## src/rtl/xor_encrypt_core.sv

```systemverilog
// Byte-serial XOR cipher: each accepted {key, code} block is encrypted LANES bytes per cycle
// with a rolling key (key + byte index, mod 256); blocks offered while busy are dropped and counted.
module xor_encrypt_core #(
  parameter int DATA_W = 256,
  parameter int KEY_W  = 8,
  parameter int LANES  = 4,
  parameter int CNT_W  = 16
) (
  input  logic              clk,
  input  logic              rst,
  input  logic              valid,
  input  logic [KEY_W-1:0]  key,
  input  logic [DATA_W-1:0] code,
  output logic              in_ready,
  output logic              busy,
  output logic              out_valid,
  output logic [DATA_W-1:0] out_code,
  output logic [CNT_W-1:0]  drop_cnt
);

  localparam int NBYTES = DATA_W / 8;
  localparam int NCHUNK = DATA_W / (8 * LANES);
  localparam int IDX_W  = (NCHUNK > 1) ? $clog2(NCHUNK) : 1;
  localparam logic [IDX_W-1:0] LAST_IDX = IDX_W'(NCHUNK - 1);
  localparam logic [CNT_W-1:0] CNT_MAX  = '1;

  typedef enum logic {IDLE, RUN} state_e;

  state_e            state_q, state_d;
  logic [IDX_W-1:0]  idx_q, idx_d;
  logic [KEY_W-1:0]  key_q, key_d;
  logic [DATA_W-1:0] buf_q, buf_d;
  logic [DATA_W-1:0] out_code_q, out_code_d;
  logic              out_valid_q, out_valid_d;
  logic [CNT_W-1:0]  drop_q, drop_d;
  logic [DATA_W-1:0] xbuf;

  // Every byte owns its rolling-key offset; only bytes in the active chunk are rewritten.
  for (genvar gi = 0; gi < NBYTES; gi++) begin : g_byte
    logic [KEY_W-1:0] rkey;
    logic             sel;
    assign rkey = key_q + KEY_W'(gi);
    assign sel  = (idx_q == IDX_W'(gi / LANES));
    assign xbuf[8*gi +: 8] = sel ? (buf_q[8*gi +: 8] ^ rkey) : buf_q[8*gi +: 8];
  end

  always_comb begin
    state_d     = state_q;
    idx_d       = idx_q;
    key_d       = key_q;
    buf_d       = buf_q;
    out_code_d  = out_code_q;
    out_valid_d = 1'b0;
    drop_d      = drop_q;
    case (state_q)
      IDLE: begin
        if (valid) begin
          key_d   = key;
          buf_d   = code;
          idx_d   = '0;
          state_d = RUN;
        end
      end
      RUN: begin
        buf_d = xbuf;
        if (valid && (drop_q != CNT_MAX)) begin
          drop_d = drop_q + 1'b1;
        end
        if (idx_q == LAST_IDX) begin
          out_code_d  = xbuf;
          out_valid_d = 1'b1;
          idx_d       = '0;
          state_d     = IDLE;
        end else begin
          idx_d = idx_q + 1'b1;
        end
      end
      default: state_d = IDLE;
    endcase
  end

  always_ff @(posedge clk) begin
    if (rst) begin
      state_q     <= IDLE;
      idx_q       <= '0;
      key_q       <= '0;
      buf_q       <= '0;
      out_code_q  <= '0;
      out_valid_q <= 1'b0;
      drop_q      <= '0;
    end else begin
      state_q     <= state_d;
      idx_q       <= idx_d;
      key_q       <= key_d;
      buf_q       <= buf_d;
      out_code_q  <= out_code_d;
      out_valid_q <= out_valid_d;
      drop_q      <= drop_d;
    end
  end

  assign in_ready  = (state_q == IDLE);
  assign busy      = ~in_ready;
  assign out_valid = out_valid_q;
  assign out_code  = out_code_q;
  assign drop_cnt  = drop_q;

endmodule
```

## config.mk

```make
export PLATFORM = asap7
export DESIGN_NAME = xor_encrypt_core
export DESIGN_NICKNAME = d
export VERILOG_FILES = /design/src/rtl/xor_encrypt_core.sv
export SDC_FILE = /design/constraint.sdc
export NUM_CORES = 1
export LEC_CHECK = 0
export BUFFER_PORTS_ARGS = -buffer_cell BUFx2_ASAP7_75t_R
export CORE_MARGIN = 2.5
export CORE_UTILIZATION = 53
export CORNER = BC
export DETAILED_ROUTE_END_ITERATION = 6
export MAX_ROUTING_LAYER = M5
export PLACE_DENSITY_LB_ADDON = 0.2
export SLEW_MARGIN = 20
export SYNTH_ARGS = -nofsm -noshare
export SYNTH_HDL_FRONTEND = slang
export SYNTH_SLANG_ARGS = --single-unit
```

## constraint.sdc

```tcl
# times in ps, capacitances in fF
create_clock -name clk -period 200 [get_ports clk]
set_clock_uncertainty 10 [all_clocks]
set_input_delay 10 -clock clk [delete_from_list [all_inputs] [get_ports clk]]
set_output_delay 10 -clock clk [all_outputs]
set_load 0.5 [all_outputs]
```

==> impl_summary.md, run 1 <==
Outcome
The flow ran to the end, but the final reports show violations. The checks that failed: setup timing.

Worst setup path
The flop-to-flop setup slack is -33 ps. The category of the most critical setup path is flop to flop. The number of cells traversed by the worst register-to-register path is 7. The critical path goes through BUFx6f, BUFx6f, OA211x2, NOR2x1, AND3x4, XNOR2x2, OA211x2.

The sort of element at the start of the critical path is a flop. The worst register-to-register path ends at buf_q[44]. The launching instance or port of the critical path is key_q[2].

The maximum cell stage delay along the critical path is 38 ps. The largest fanout of any net on the critical path is 18. The worst path buffer plus inverter count is 2. In this run the critical register-to-register path is launched from key_q[2]. For the worst setup path, the data arrival time is 297 ps. The kind of end point of the critical path is a flop. The slowest stage of the critical path is the DFFHQNx1 cell. The cell family contributing the most delay on the critical path is compound AO/OA/AOI/OAI gates. For the worst setup path, the data required time is roughly 260 ps.

STA
The count of final hold-check violations is 0. For the pin with the worst max-slew slack, the measured transition is ~98 ps. The number of max-slew violations in the final report is 0. The final critical-path setup slack is -33.3 ps. Based on the critical path, the design can be clocked at up to 4290 MHz.

Measured against its own limit, the worst slew margin works out to 0.695. Hold is met by 0.746 ps. The post-route minimum period is 233 ps. Setup repair after global routing could not meet its margin everywhere. In the finished design, the share of the clock period the worst path needs comes to 1.17. The setup total negative slack is -10159 ps.

The count of final setup violators is 524.

Die
The overall die area is 1150 µm². The effective utilization at floorplan is 0.537. From bottom edge to top edge, the die measures approximately 34 µm. The floorplan step defined a core boundary enclosing just over 800 µm². The number of rows in the core area is 106. The count of pins on the block boundary is 542.

From left edge to right edge, the die measures 33.9 µm.

Final layout
Compared with the post-synthesis result, the final layout area differs by 38.4%. The leading cell type in the layout, fill and taps excluded is BUFx2. The number of antenna repair diodes is 0. The share of layout cells above drive strength 1 is 0.613. After the last flow step, the layout net total stands at 5362. Leaving out fill and tap cells, the most frequent cells in the layout are 1485 x BUFx2, 533 x DFFHQNx1, 408 x INVx1.

CTS
The CTS tree is done. The number of clock sinks seen by CTS is 541. Clock-pin slew was measured on the worst setup and hold paths at 16 ps. The clock latency of the later-clocked register in the worst-skew pair is 85 ps. Buffers inserted during clock tree synthesis total 31. CTS built an H-tree with a depth of 1. Clock tree synthesis selected as its root buffer the cell BUFx8. The clock passes through at most 3 buffers.

Place
Buffers placed on the I/O ports in this run total 541. The wire-length estimate of the detail-placed layout is 10600 µm. The congestion estimate from routability-driven global placement came to 0.688.

Route
The first-iteration detailed-routing DRC count is 828. The residual antenna-violating net count after detailed routing is 0. After detailed routing, the number of vias per cell comes to 7.61. For this run, the detailed router's first-pass iteration total came to 5. The post-detailed-routing wire length is about 16000 µm.

The routed layout has 41000 vias. The residual DRC count is 0. The mean routed wirelength per cell is 2.92 µm.

Min path
The tightest min-delay check is of the input pin to flop type. The path with the worst hold slack has its endpoint at buf_q[115]. The startpoint of the most critical hold path is code[115].

Along the worst hold path, the cell count comes to 7.

Synthesis
For this run, the number of Yosys warnings is 1. The fraction of registers with async set or reset after synthesis is 0. The share of the Yosys chip area taken by registers is 0.356. The most common flop cell mapped by yosys is DFFHQNx1. The synthesized net count is 3671. After technology mapping, the gate count stands at approximately 3400.

The mapped netlist covers 443 µm². Synthesis instantiated 49 different standard cells from the library. Counting flops and latches in the post-synthesis netlist gives roughly 540. The per-instance average area after synthesis is around 0.13 µm².

Power
The combinational share of power is 0.268. Summed over all cells, the static leakage comes to 446 nW. The analysis attributes to net switching a power of roughly 3 mW.

The total power density per cell area is 17800 nW/µm². Of the total power, the share spent switching nets is 0.276. Of the total power, the clock network draws 0.322. Cell internal power was estimated by the tool at roughly 7.9 mW. The peak supply drop is ~0.011 V. The share of total power dissipated in sequential elements is 0.410.

Global route
The number of global-route vias before repair is 35200. The aggregate global-route resource usage is 0.195. The first global-routing pass estimated roughly 22000 µm of wire. The total overflow left after global routing is 0. The pin count of the biggest net entering global routing is 64.

Run
Max-cap violations in this run came to 0.
worst max path at each step:
stage,endpoint,slack [ps],depth (start not counted)
final,buf_q[44],-33,7
after global routing,out_code[119],-34,7
after CTS,busy,-22,5
after detailed placement,buf_q[44],-23,7
after global placement,buf_q[100],-22,8
after floorplan,drop_cnt[15],-11,6
registers in the layout (all words and copies together), names as in the netlist:
name       count
buf_q        256
out_code     256
drop_cnt      16
key_q          8
idx_q          3
out_valid      1
state_q        1
timing repair:
action,CTS,global route
gates cloned,18,23
hold endpoints to repair,336,64
pin swaps,32,184
setup buffers,25,51
gates resized for setup,144,168
setup endpoints to repair,483,527
hold buffers,875,66
layout make-up:
class	instances	area, µm²
clock inverter	7	1.09
tap	266	7.76
clock buffer	44	13.0
fill	3747	212
multi-input combinational	2142	246
sequential	541	158
inverter	420	18.7
timing repair buffer	1959	168
cells by family after synthesis:
logic type,synth area share
buffers and inverters,0.100
XOR/XNOR,0.101
AO/OA/AOI/OAI,0.228
AND/OR/NAND/NOR,0.214
flip-flops,0.356
power by group through the flow:
| stage | Clock (mW) | Combinational, mW | Sequential (mW) |
|---|---|---|---|
| 3_3_place_gp | 0 | 2.23 | 4.59 |
| 2_1_floorplan | 0 | 1.73 | 4.57 |
| 6_report | 3.50 | 2.92 | 4.46 |
| 4_1_cts | 3.48 | 2.70 | 4.47 |
| 3_5_place_dp | 0 | 2.24 | 4.59 |
| 5_1_grt | 3.59 | 2.99 | 4.47 |
synth_stat cells (52+ instances only):
master | number | area, µm²
AND2x2 | 187 | 16.4
AND3x1 | 81 | 7.09
AO21x1 | 72 | 6.30
AO22x1 | 97 | 12.7
AO22x2 | 104 | 15.2
BUFx2 | 204 | 14.9
BUFx3 | 53 | 4.64
DFFHQNx1 | 541 | 158
INVx1 | 415 | 18.2
NAND2x1 | 201 | 17.6
NOR2x1 | 186 | 16.3
OA211x2 | 364 | 42.5
OA21x2 | 58 | 5.92
OAI21x1 | 52 | 6.07
OR3x1 | 212 | 18.5
XNOR2x2 | 175 | 28.1
XOR2x2 | 58 | 9.30
worst reg2reg max path, stage by stage (launching register included):
cell and delay (ps):
DFFHQNx1 38, BUFx6f 19, BUFx6f 30, OA211x2 36
NOR2x1 16, AND3x4 24, XNOR2x2 28, OA211x2 22
metrics by stage:
stage | instances | total power [mW] | utilization | instance area [µm²] | worst slack [ps]
after floorplan | 3404 | 6.31 | - | 447 | -11.2
after global placement | 4271 | 6.82 | 0.612 | 505 | -21.6
after detailed placement | 4271 | 6.83 | 0.612 | 505 | -22.6
after CTS | 5240 | 10.6 | 0.720 | 594 | -21.5
after global routing | 5379 | 11.0 | 0.743 | 613 | -33.5
final | 5379 | 10.9 | 0.743 | 613 | -33.3
routing by layer:
layer	wire [µm]	share of wire	global-route usage	vias to the layer above
M2	5210	0.33	0.336	21900
M1	-	-	-	14800
M4	2360	0.15	0.0537	513
M5	724	0.046	0.0364	0
M6	0	0	-	0
M3	7390	0.47	0.301	3658
M7	0	0	-	-
No activity file was read; power rests on OpenSTA's default activity.
==> run 2, diff against run 1 <==
Settings changed: ABC_AREA from default to 0, CTS_BUF_LIST from default to BUFx16f_ASAP7_75t_R.
==> impl_summary.md, run 2 (synthesis gave the netlist of run 1 again) <==
Outcome
The flow ran to the end, but the final reports show violations. The checks that failed: setup timing.

Worst setup path
The largest fanout of any net on the critical path is 8 (-10). The kind of end point of the critical path is a flop. The sort of element at the start of the critical path is a flop.

The master of the slowest instance on the critical path is DFFHQNx2. The maximum cell stage delay along the critical path is 47 ps (+8 ps). In this design, the critical path's most frequently occurring cell is BUFx6f. The signal on the critical path passes through BUFx6f, BUFx6f, AO211x2, BUFx6f, OAI21x1, AO21x2, XOR2x2, OA211x2.

The number of cells traversed by the worst register-to-register path is 8 (+1). The critical path arrival came to 278 ps (-19 ps). The worst setup path is of the flop to flop kind. The required time of the critical path came to 249 ps (-15 ps).

STA
The number of max-slew violations in the final report is 0 (unchanged). The maximum achievable frequency came to 4360 MHz (+1.8%). The count of final setup violators was 508 (-3.1%).

The transition time at the pin with the least slew margin is 91.5 ps (-6.07 ps). The post-route minimum period is 229 ps (-4.13 ps). The count of final hold-check violations came to 0 (unchanged). Setup repair after global routing could not meet its margin everywhere.

The final worst-path cycle share was 1.15 (-0.0207). The final critical-path setup slack is -29.2 ps (+4.13 ps). The relative slew slack is 0.714 (+0.0190).

Final layout
The share of layout cells above drive strength 1 is 0.604 (-0.00940). The number of antenna repair diodes came to 0 (unchanged). The sequential cell area in the final layout was 158 µm² (about the same).

The relative area change from synthesis to final layout is 35.3%. The final core utilization is 0.727 (-0.0165). The non-filler instance count after layout came to 5197 (-3.4%). The number of nets in the final layout was 5180 (-3.4%). The leading cell type in the layout, fill and taps excluded is BUFx2. The number of filler cells placed in the layout was 3900 (+4.1%). The area of the multi-input gates is 247 µm² (+0.34%). In the layout the commonest cells are 1296 x BUFx2, 531 x DFFHQNx1, 412 x INVx1.

CTS
The clock transition time at the flip-flop clock pins of the worst setup and hold paths is 18 ps (+2 ps). The root buffer cell chosen for the clock tree is BUFx16f. The H-tree depth reported by CTS was 1 (unchanged). The number of clock sinks seen by CTS is 541 (unchanged). The clock latency of the later-clocked register in the worst-skew pair is 67 ps (-18 ps). The number of buffers created by CTS is 31 (unchanged). The maximum clock path buffer count is 3 (unchanged). The CTS tree is done.

Route
The overall via count from detail_route is 39900 (-2.5%). The residual antenna-violating net count after detailed routing is 0 (unchanged). The post-detailed-routing wire length was 15300 µm (-2.2%). The mean routed wirelength per cell is 2.95 µm (+1.3%). The residual DRC count is 0 (unchanged). The first-iteration detailed-routing DRC count is 836 (+0.97%). The detail-routed via count per cell is 7.68 (+0.90%). The number of search-and-repair iterations in the first detailed-routing pass is 6 (+1).

Place
The estimated wirelength of the detail-placed design was 10600 µm (unchanged). The number of placed cells counting well taps came to 4271 (unchanged). The number of buffers inserted by port buffering came to 541 (unchanged). The final estimated routing congestion in global placement is 0.688 (unchanged).

Die
The height of the die was 33.9 µm (unchanged). The overall die area is 1150 µm² (unchanged). The count of pins on the block boundary came to 542 (unchanged). The die extent in x is 33.9 µm (unchanged).

The effective utilization at floorplan is 0.537 (unchanged). The floorplan core area is 825 µm² (unchanged). The number of rows in the core area is 106 (unchanged).

Power
The total power density per cell area is 17600 nW/µm² (-0.63%). The sum of internal, switching and leakage power is 10.6 mW (-2.8%). The peak supply drop is 0.0124 V (+8.4%).

The leakage power of the design came to 438 nW (-1.9%).

Global route
The global-route wire length before repair is 21200 µm (-1.7%). The pin count of the biggest net entering global routing came to 64 (unchanged). The overall overflow remaining after global route is 0 (unchanged). The aggregate global-route resource usage is 0.191 (-0.00338). The number of global-route vias before repair is 34400 (-2.2%).

Run
The max-cap check violation count is 0 (unchanged).

Min path
The classification of the worst-slack hold path is input pin to flop. The depth of the worst hold-timing path is 6 (-1).
[run 2: power by group]
group,internal [mW],switching (mW),total (mW)
combinational,1.60,1.21,2.81
sequential,4.30,0.168,4.47
clock,1.69,1.60,3.30
[run 2: metrics by stage]
step	hold slack, ps	TNS (ps)	cell area, µm²	setup slack, ps
2_1_floorplan	11.1	-1405	447	-11.2
3_3_place_gp	24.6	-5654	505	-21.6
3_5_place_dp	24.9	-6076	505	-22.6
4_1_cts	0.0213	-4875	584	-19.3
5_1_grt	0.951	-8692	600	-26.8
6_report	4.89	-7973	600	-29.2
[run 2: worst max-delay path, delay by kind of cell (launching register included)]
family / cells / cell delay, ps
AO/OA/AOI/OAI: 4 / 78
buffers and inverters: 3 / 54
flip-flops: 1 / 47
XOR/XNOR: 1 / 25
[run 2: path summary, 6_finish.rpt]
| kind | startpoint | endpoint | slack (ps) |
|---|---|---|---|
| setup / recovery | key_q[3] | buf_q[191] | -29 |
| hold / removal | code[151] | buf_q[151] | 5 |
| setup reg to reg | key_q[3] | buf_q[191] | -29 |
| hold reg to reg | out_code[215] | out_code[215] | 26 |
[run 2: layout make-up]
type                            instances  share of cell area
Clock buffer                           36              0.0193
Inverter                              420              0.0313
Tap cell                              266              0.0129
Sequential cell                       541               0.263
Clock inverter                         15             0.00253
Multi-Input combinational cell       2145               0.412
Timing Repair Buffer                 1774               0.258
[run 2: what timing repair did]
| action | 4_1_cts | 5_1_grt |
|---|---|---|
| pin swaps | 81 | 148 |
| endpoints found under the setup margin | 472 | 513 |
| hold endpoints to repair | 291 | 0 |
| hold buffers | 753 | 0 |
| setup buffers | 30 | 52 |
| resized for setup | 136 | 215 |
| gates cloned | 15 | 32 |
[run 2: layer usage]
metal / share of wire / wire length (µm) / global-route usage
M2: 0.34 / 5180 / 0.333
M4: 0.15 / 2280 / 0.0537
M5: 0.049 / 747 / 0.0399
M3: 0.47 / 7140 / 0.290
M7: 0 / 0 / -
M6: 0 / 0 / -
==> run 3, diff against run 2 <==
Settings changed: ABC_AREA 0 to default, CORE_ASPECT_RATIO from default to 1.4.
==> impl_summary.md, run 3 (synthesis gave the netlist of run 1 again) <==
Outcome
The run finished, with violations left. The final reports fail on setup timing.

Global route
The overall overflow remaining after global route came to 0 (unchanged). The global-route wire length before repair was 21100 µm (-0.66%). The aggregate global-route resource usage is 0.190 (-0.00128). The number of global-route vias before repair is 34300 (-0.44%). The pin count of the biggest net entering global routing was 70 (+9.4%).

Power
The leakage power of the design is 416 nW (-4.9%). The peak supply drop came to 0.0109 V (-12%). The fraction of power consumed by the clock network is 0.292 (-0.020). The total power density per cell area is 17300 nW/µm² (-1.7%). The internal power contribution is 7.23 mW (-4.8%).

The sum of internal, switching and leakage power is 10.1 mW (-4.5%). The sequential power share is 0.441 (+0.019). The combinational share of power is 0.267 (about the same). The switching share of power is 0.284 (+0.00236). The net switching power is 2.87 mW (-3.7%).

Place
The final estimated routing congestion in global placement came to 0.703 (+2.2%). The number of placed cells counting well taps came to 4253 (-0.42%). The placed instance area is 504 µm² (-0.32%). The estimated wirelength of the detail-placed design is 10600 µm (+0.56%). The setup slack at placement was -21.5 ps (+1.03 ps).

The number of buffers inserted by port buffering was 541 (unchanged).

STA
The final critical-path setup slack is -27.5 ps (+1.69 ps). The worst hold margin was 3.40 ps (-1.49 ps). Setup repair after global routing could not meet its margin everywhere. The maximum achievable frequency is 4400 MHz (+0.74%). The transition time at the pin with the least slew margin is 134 ps (+42.1 ps).

The count of final hold-check violations was 0 (unchanged). The final worst-path cycle share is 1.14 (-0.00844). The count of final setup violators is 504 (-0.79%). The post-route minimum period is 228 ps (-1.69 ps). The number of max-slew violations in the final report came to 0 (unchanged). The relative slew slack was 0.582 (-0.132).

Worst setup path
The critical path arrival came to 270 ps (-8 ps). The signal on the critical path passes through BUFx6f, BUFx6f, OA31x2, XNOR2x2, OR3x1, AO21x1, AOI21x1. In this run the critical register-to-register path is launched from key_q[2].

The worst register-to-register path ends at buf_q[76]. The largest individual stage delay along the critical path comes from the cell DFFHQNx1. The kind of end point of the critical path is a flop.

The required time of the critical path is 242 ps (-7 ps). Among the stages of the critical path, the cell type that occurs most often is BUFx6f. The category of the most critical setup path is flop to flop. The sort of element at the start of the critical path is a flop. The largest fanout of any net on the critical path was 18 (+10). The flop-to-flop setup slack was -28 ps (+2 ps).

The number of cells traversed by the worst register-to-register path is 7 (-1). The maximum cell stage delay along the critical path is 43 ps (-4 ps).

Die
The overall die area is 1150 µm² (+0.36%). The number of rows in the core area came to 125 (+18%). The floorplan core area came to 822 µm² (-0.40%). The effective utilization at floorplan is 0.539 (+0.00218). The die extent in x is 29.4 µm (-13%). The count of pins on the block boundary is 542 (unchanged). The height of the die was 39.2 µm (+16%).

Route
The first-iteration detailed-routing DRC count is 923 (+10%). The residual antenna-violating net count after detailed routing was 0 (unchanged). The overall via count from detail_route came to 38700 (-3.0%). The post-detailed-routing wire length was 14800 µm (-3.3%).

The number of search-and-repair iterations in the first detailed-routing pass is 6 (unchanged). The residual DRC count is 0 (unchanged). The wire length on M3 is 7060 µm (-1.1%). The detail-routed via count per cell was 7.57 (-1.4%). The length of routed wiring on M2 came to 4960 µm (-4.3%). The mean routed wirelength per cell came to 2.90 µm (-1.7%). The total length of routed M4 wires is 2140 µm (-5.9%).

Run
The max-cap check violation count came to 0 (unchanged).

Min path
The end point of the most critical hold path is buf_q[212]. The tightest min-delay check is of the input pin to flop type. The startpoint identified for the worst hold timing path is code[212].

The depth of the worst hold-timing path is 7 (+1).

Final layout
The top cell types in the final layout, fill and taps aside, are 1279 x BUFx2, 533 x DFFHQNx1, 414 x INVx1. The share of layout cells above drive strength 1 is 0.583 (-0.0211). The relative area change from synthesis to final layout is 31.5%. Leaving out fill and tap cells, the most frequent cell in the layout is BUFx2.

The post-layout instance area is 583 µm² (-2.8%). The number of filler cells placed in the layout is 4021 (+3.1%). The number of nets in the final layout is 5111 (-1.3%). The non-filler instance count after layout is 5114 (-1.6%). The number of antenna repair diodes is 0 (unchanged).

CTS
The clock latency of the later-clocked register in the worst-skew pair is 71 ps (+3 ps). The number of buffers created by CTS is 27 (-13%). The root buffer cell chosen for the clock tree is BUFx16f. The clock transition time at the flip-flop clock pins of the worst setup and hold paths came to 21 ps (+3 ps).

The maximum clock path buffer count came to 3 (unchanged). TritonCTS built the clock tree. The number of clock sinks seen by CTS is 541 (unchanged). The H-tree depth reported by CTS was 1 (unchanged).
-- run 3: changes by cell type in the layout (fill, tap and decap cells not counted), moves of 7 or more --
cell	before	now
AO22x1	33	91
BUFx16f	37	30
AND3x4	12	5
BUFx3	251	259
BUFx6f	161	131
AO22x2	168	110
AND2x2	169	179
BUFx2	1296	1279
BUFx12f	44	26
AND2x4	22	10
-- run 3: how the worst max path moves through the flow --
stage | slack [ps] | startpoint | to
final | -28 | key_q[2] | buf_q[76]
after global routing | -29 | idx_q[2] | out_code[19]
after CTS | -18 | key_q[2] | out_code[244]
after detailed placement | -22 | key_q[5] | buf_q[119]
after global placement | -21 | key_q[5] | buf_q[119]
after floorplan | -11 | drop_cnt[1] | drop_cnt[15]
-- run 3: final cells by class --
cell class | instances | area, µm² | share of cell area
well taps | 250 | 7.29 | 0.0125
repair buffers | 1712 | 144 | 0.247
multi-input cells | 2142 | 244 | 0.419
clock buffers | 30 | 9.62 | 0.0165
flip-flops and latches | 541 | 158 | 0.271
clock inverters | 19 | 1.53 | 0.00263
inverters | 420 | 18.6 | 0.0320
-- run 3: routing by layer --
metal | up-vias | global-route usage | part of all wire
M7 | - | - | 0
M5 | 0 | 0.0396 | 0.046
M3 | 3134 | 0.298 | 0.48
M4 | 411 | 0.0533 | 0.14
M6 | 0 | - | 0
M2 | 20800 | 0.319 | 0.33
M1 | 14300 | - | -
-- run 3: power by group through the flow --
stage | clock [mW] | combinational [mW] | sequential (mW)
3_3_place_gp | 0 | 2.21 | 4.59
4_1_cts | 2.93 | 2.62 | 4.46
2_1_floorplan | 0 | 1.73 | 4.57
5_1_grt | 3.04 | 2.76 | 4.47
3_5_place_dp | 0 | 2.21 | 4.59
6_report | 2.95 | 2.69 | 4.46
-- run 3: worst max-delay path, delay by kind of cell, from the launching register on --
family	cells	cell delay [ps]
compound gates	3	58
flops	1	43
buf+inv	2	41
xor+xnor	1	31
simple gates	1	21
-- run 3: metrics by stage --
stage                     utilization  TNS [ps]
after floorplan                     -     -1405
after global placement          0.613     -5356
after detailed placement        0.613     -5697
after CTS                       0.703     -4103
after global routing            0.709     -8795
final                           0.709     -8028
-- run 3: timing repair --
item / in CTS / in global routing
gates resized for setup: 104 / 44
setup buffers: 37 / 19
hold buffers: 739 / 0
hold endpoints to repair: 317 / 0
setup endpoints to repair: 415 / 520
gates cloned: 7 / 10
pin swaps: 61 / 34
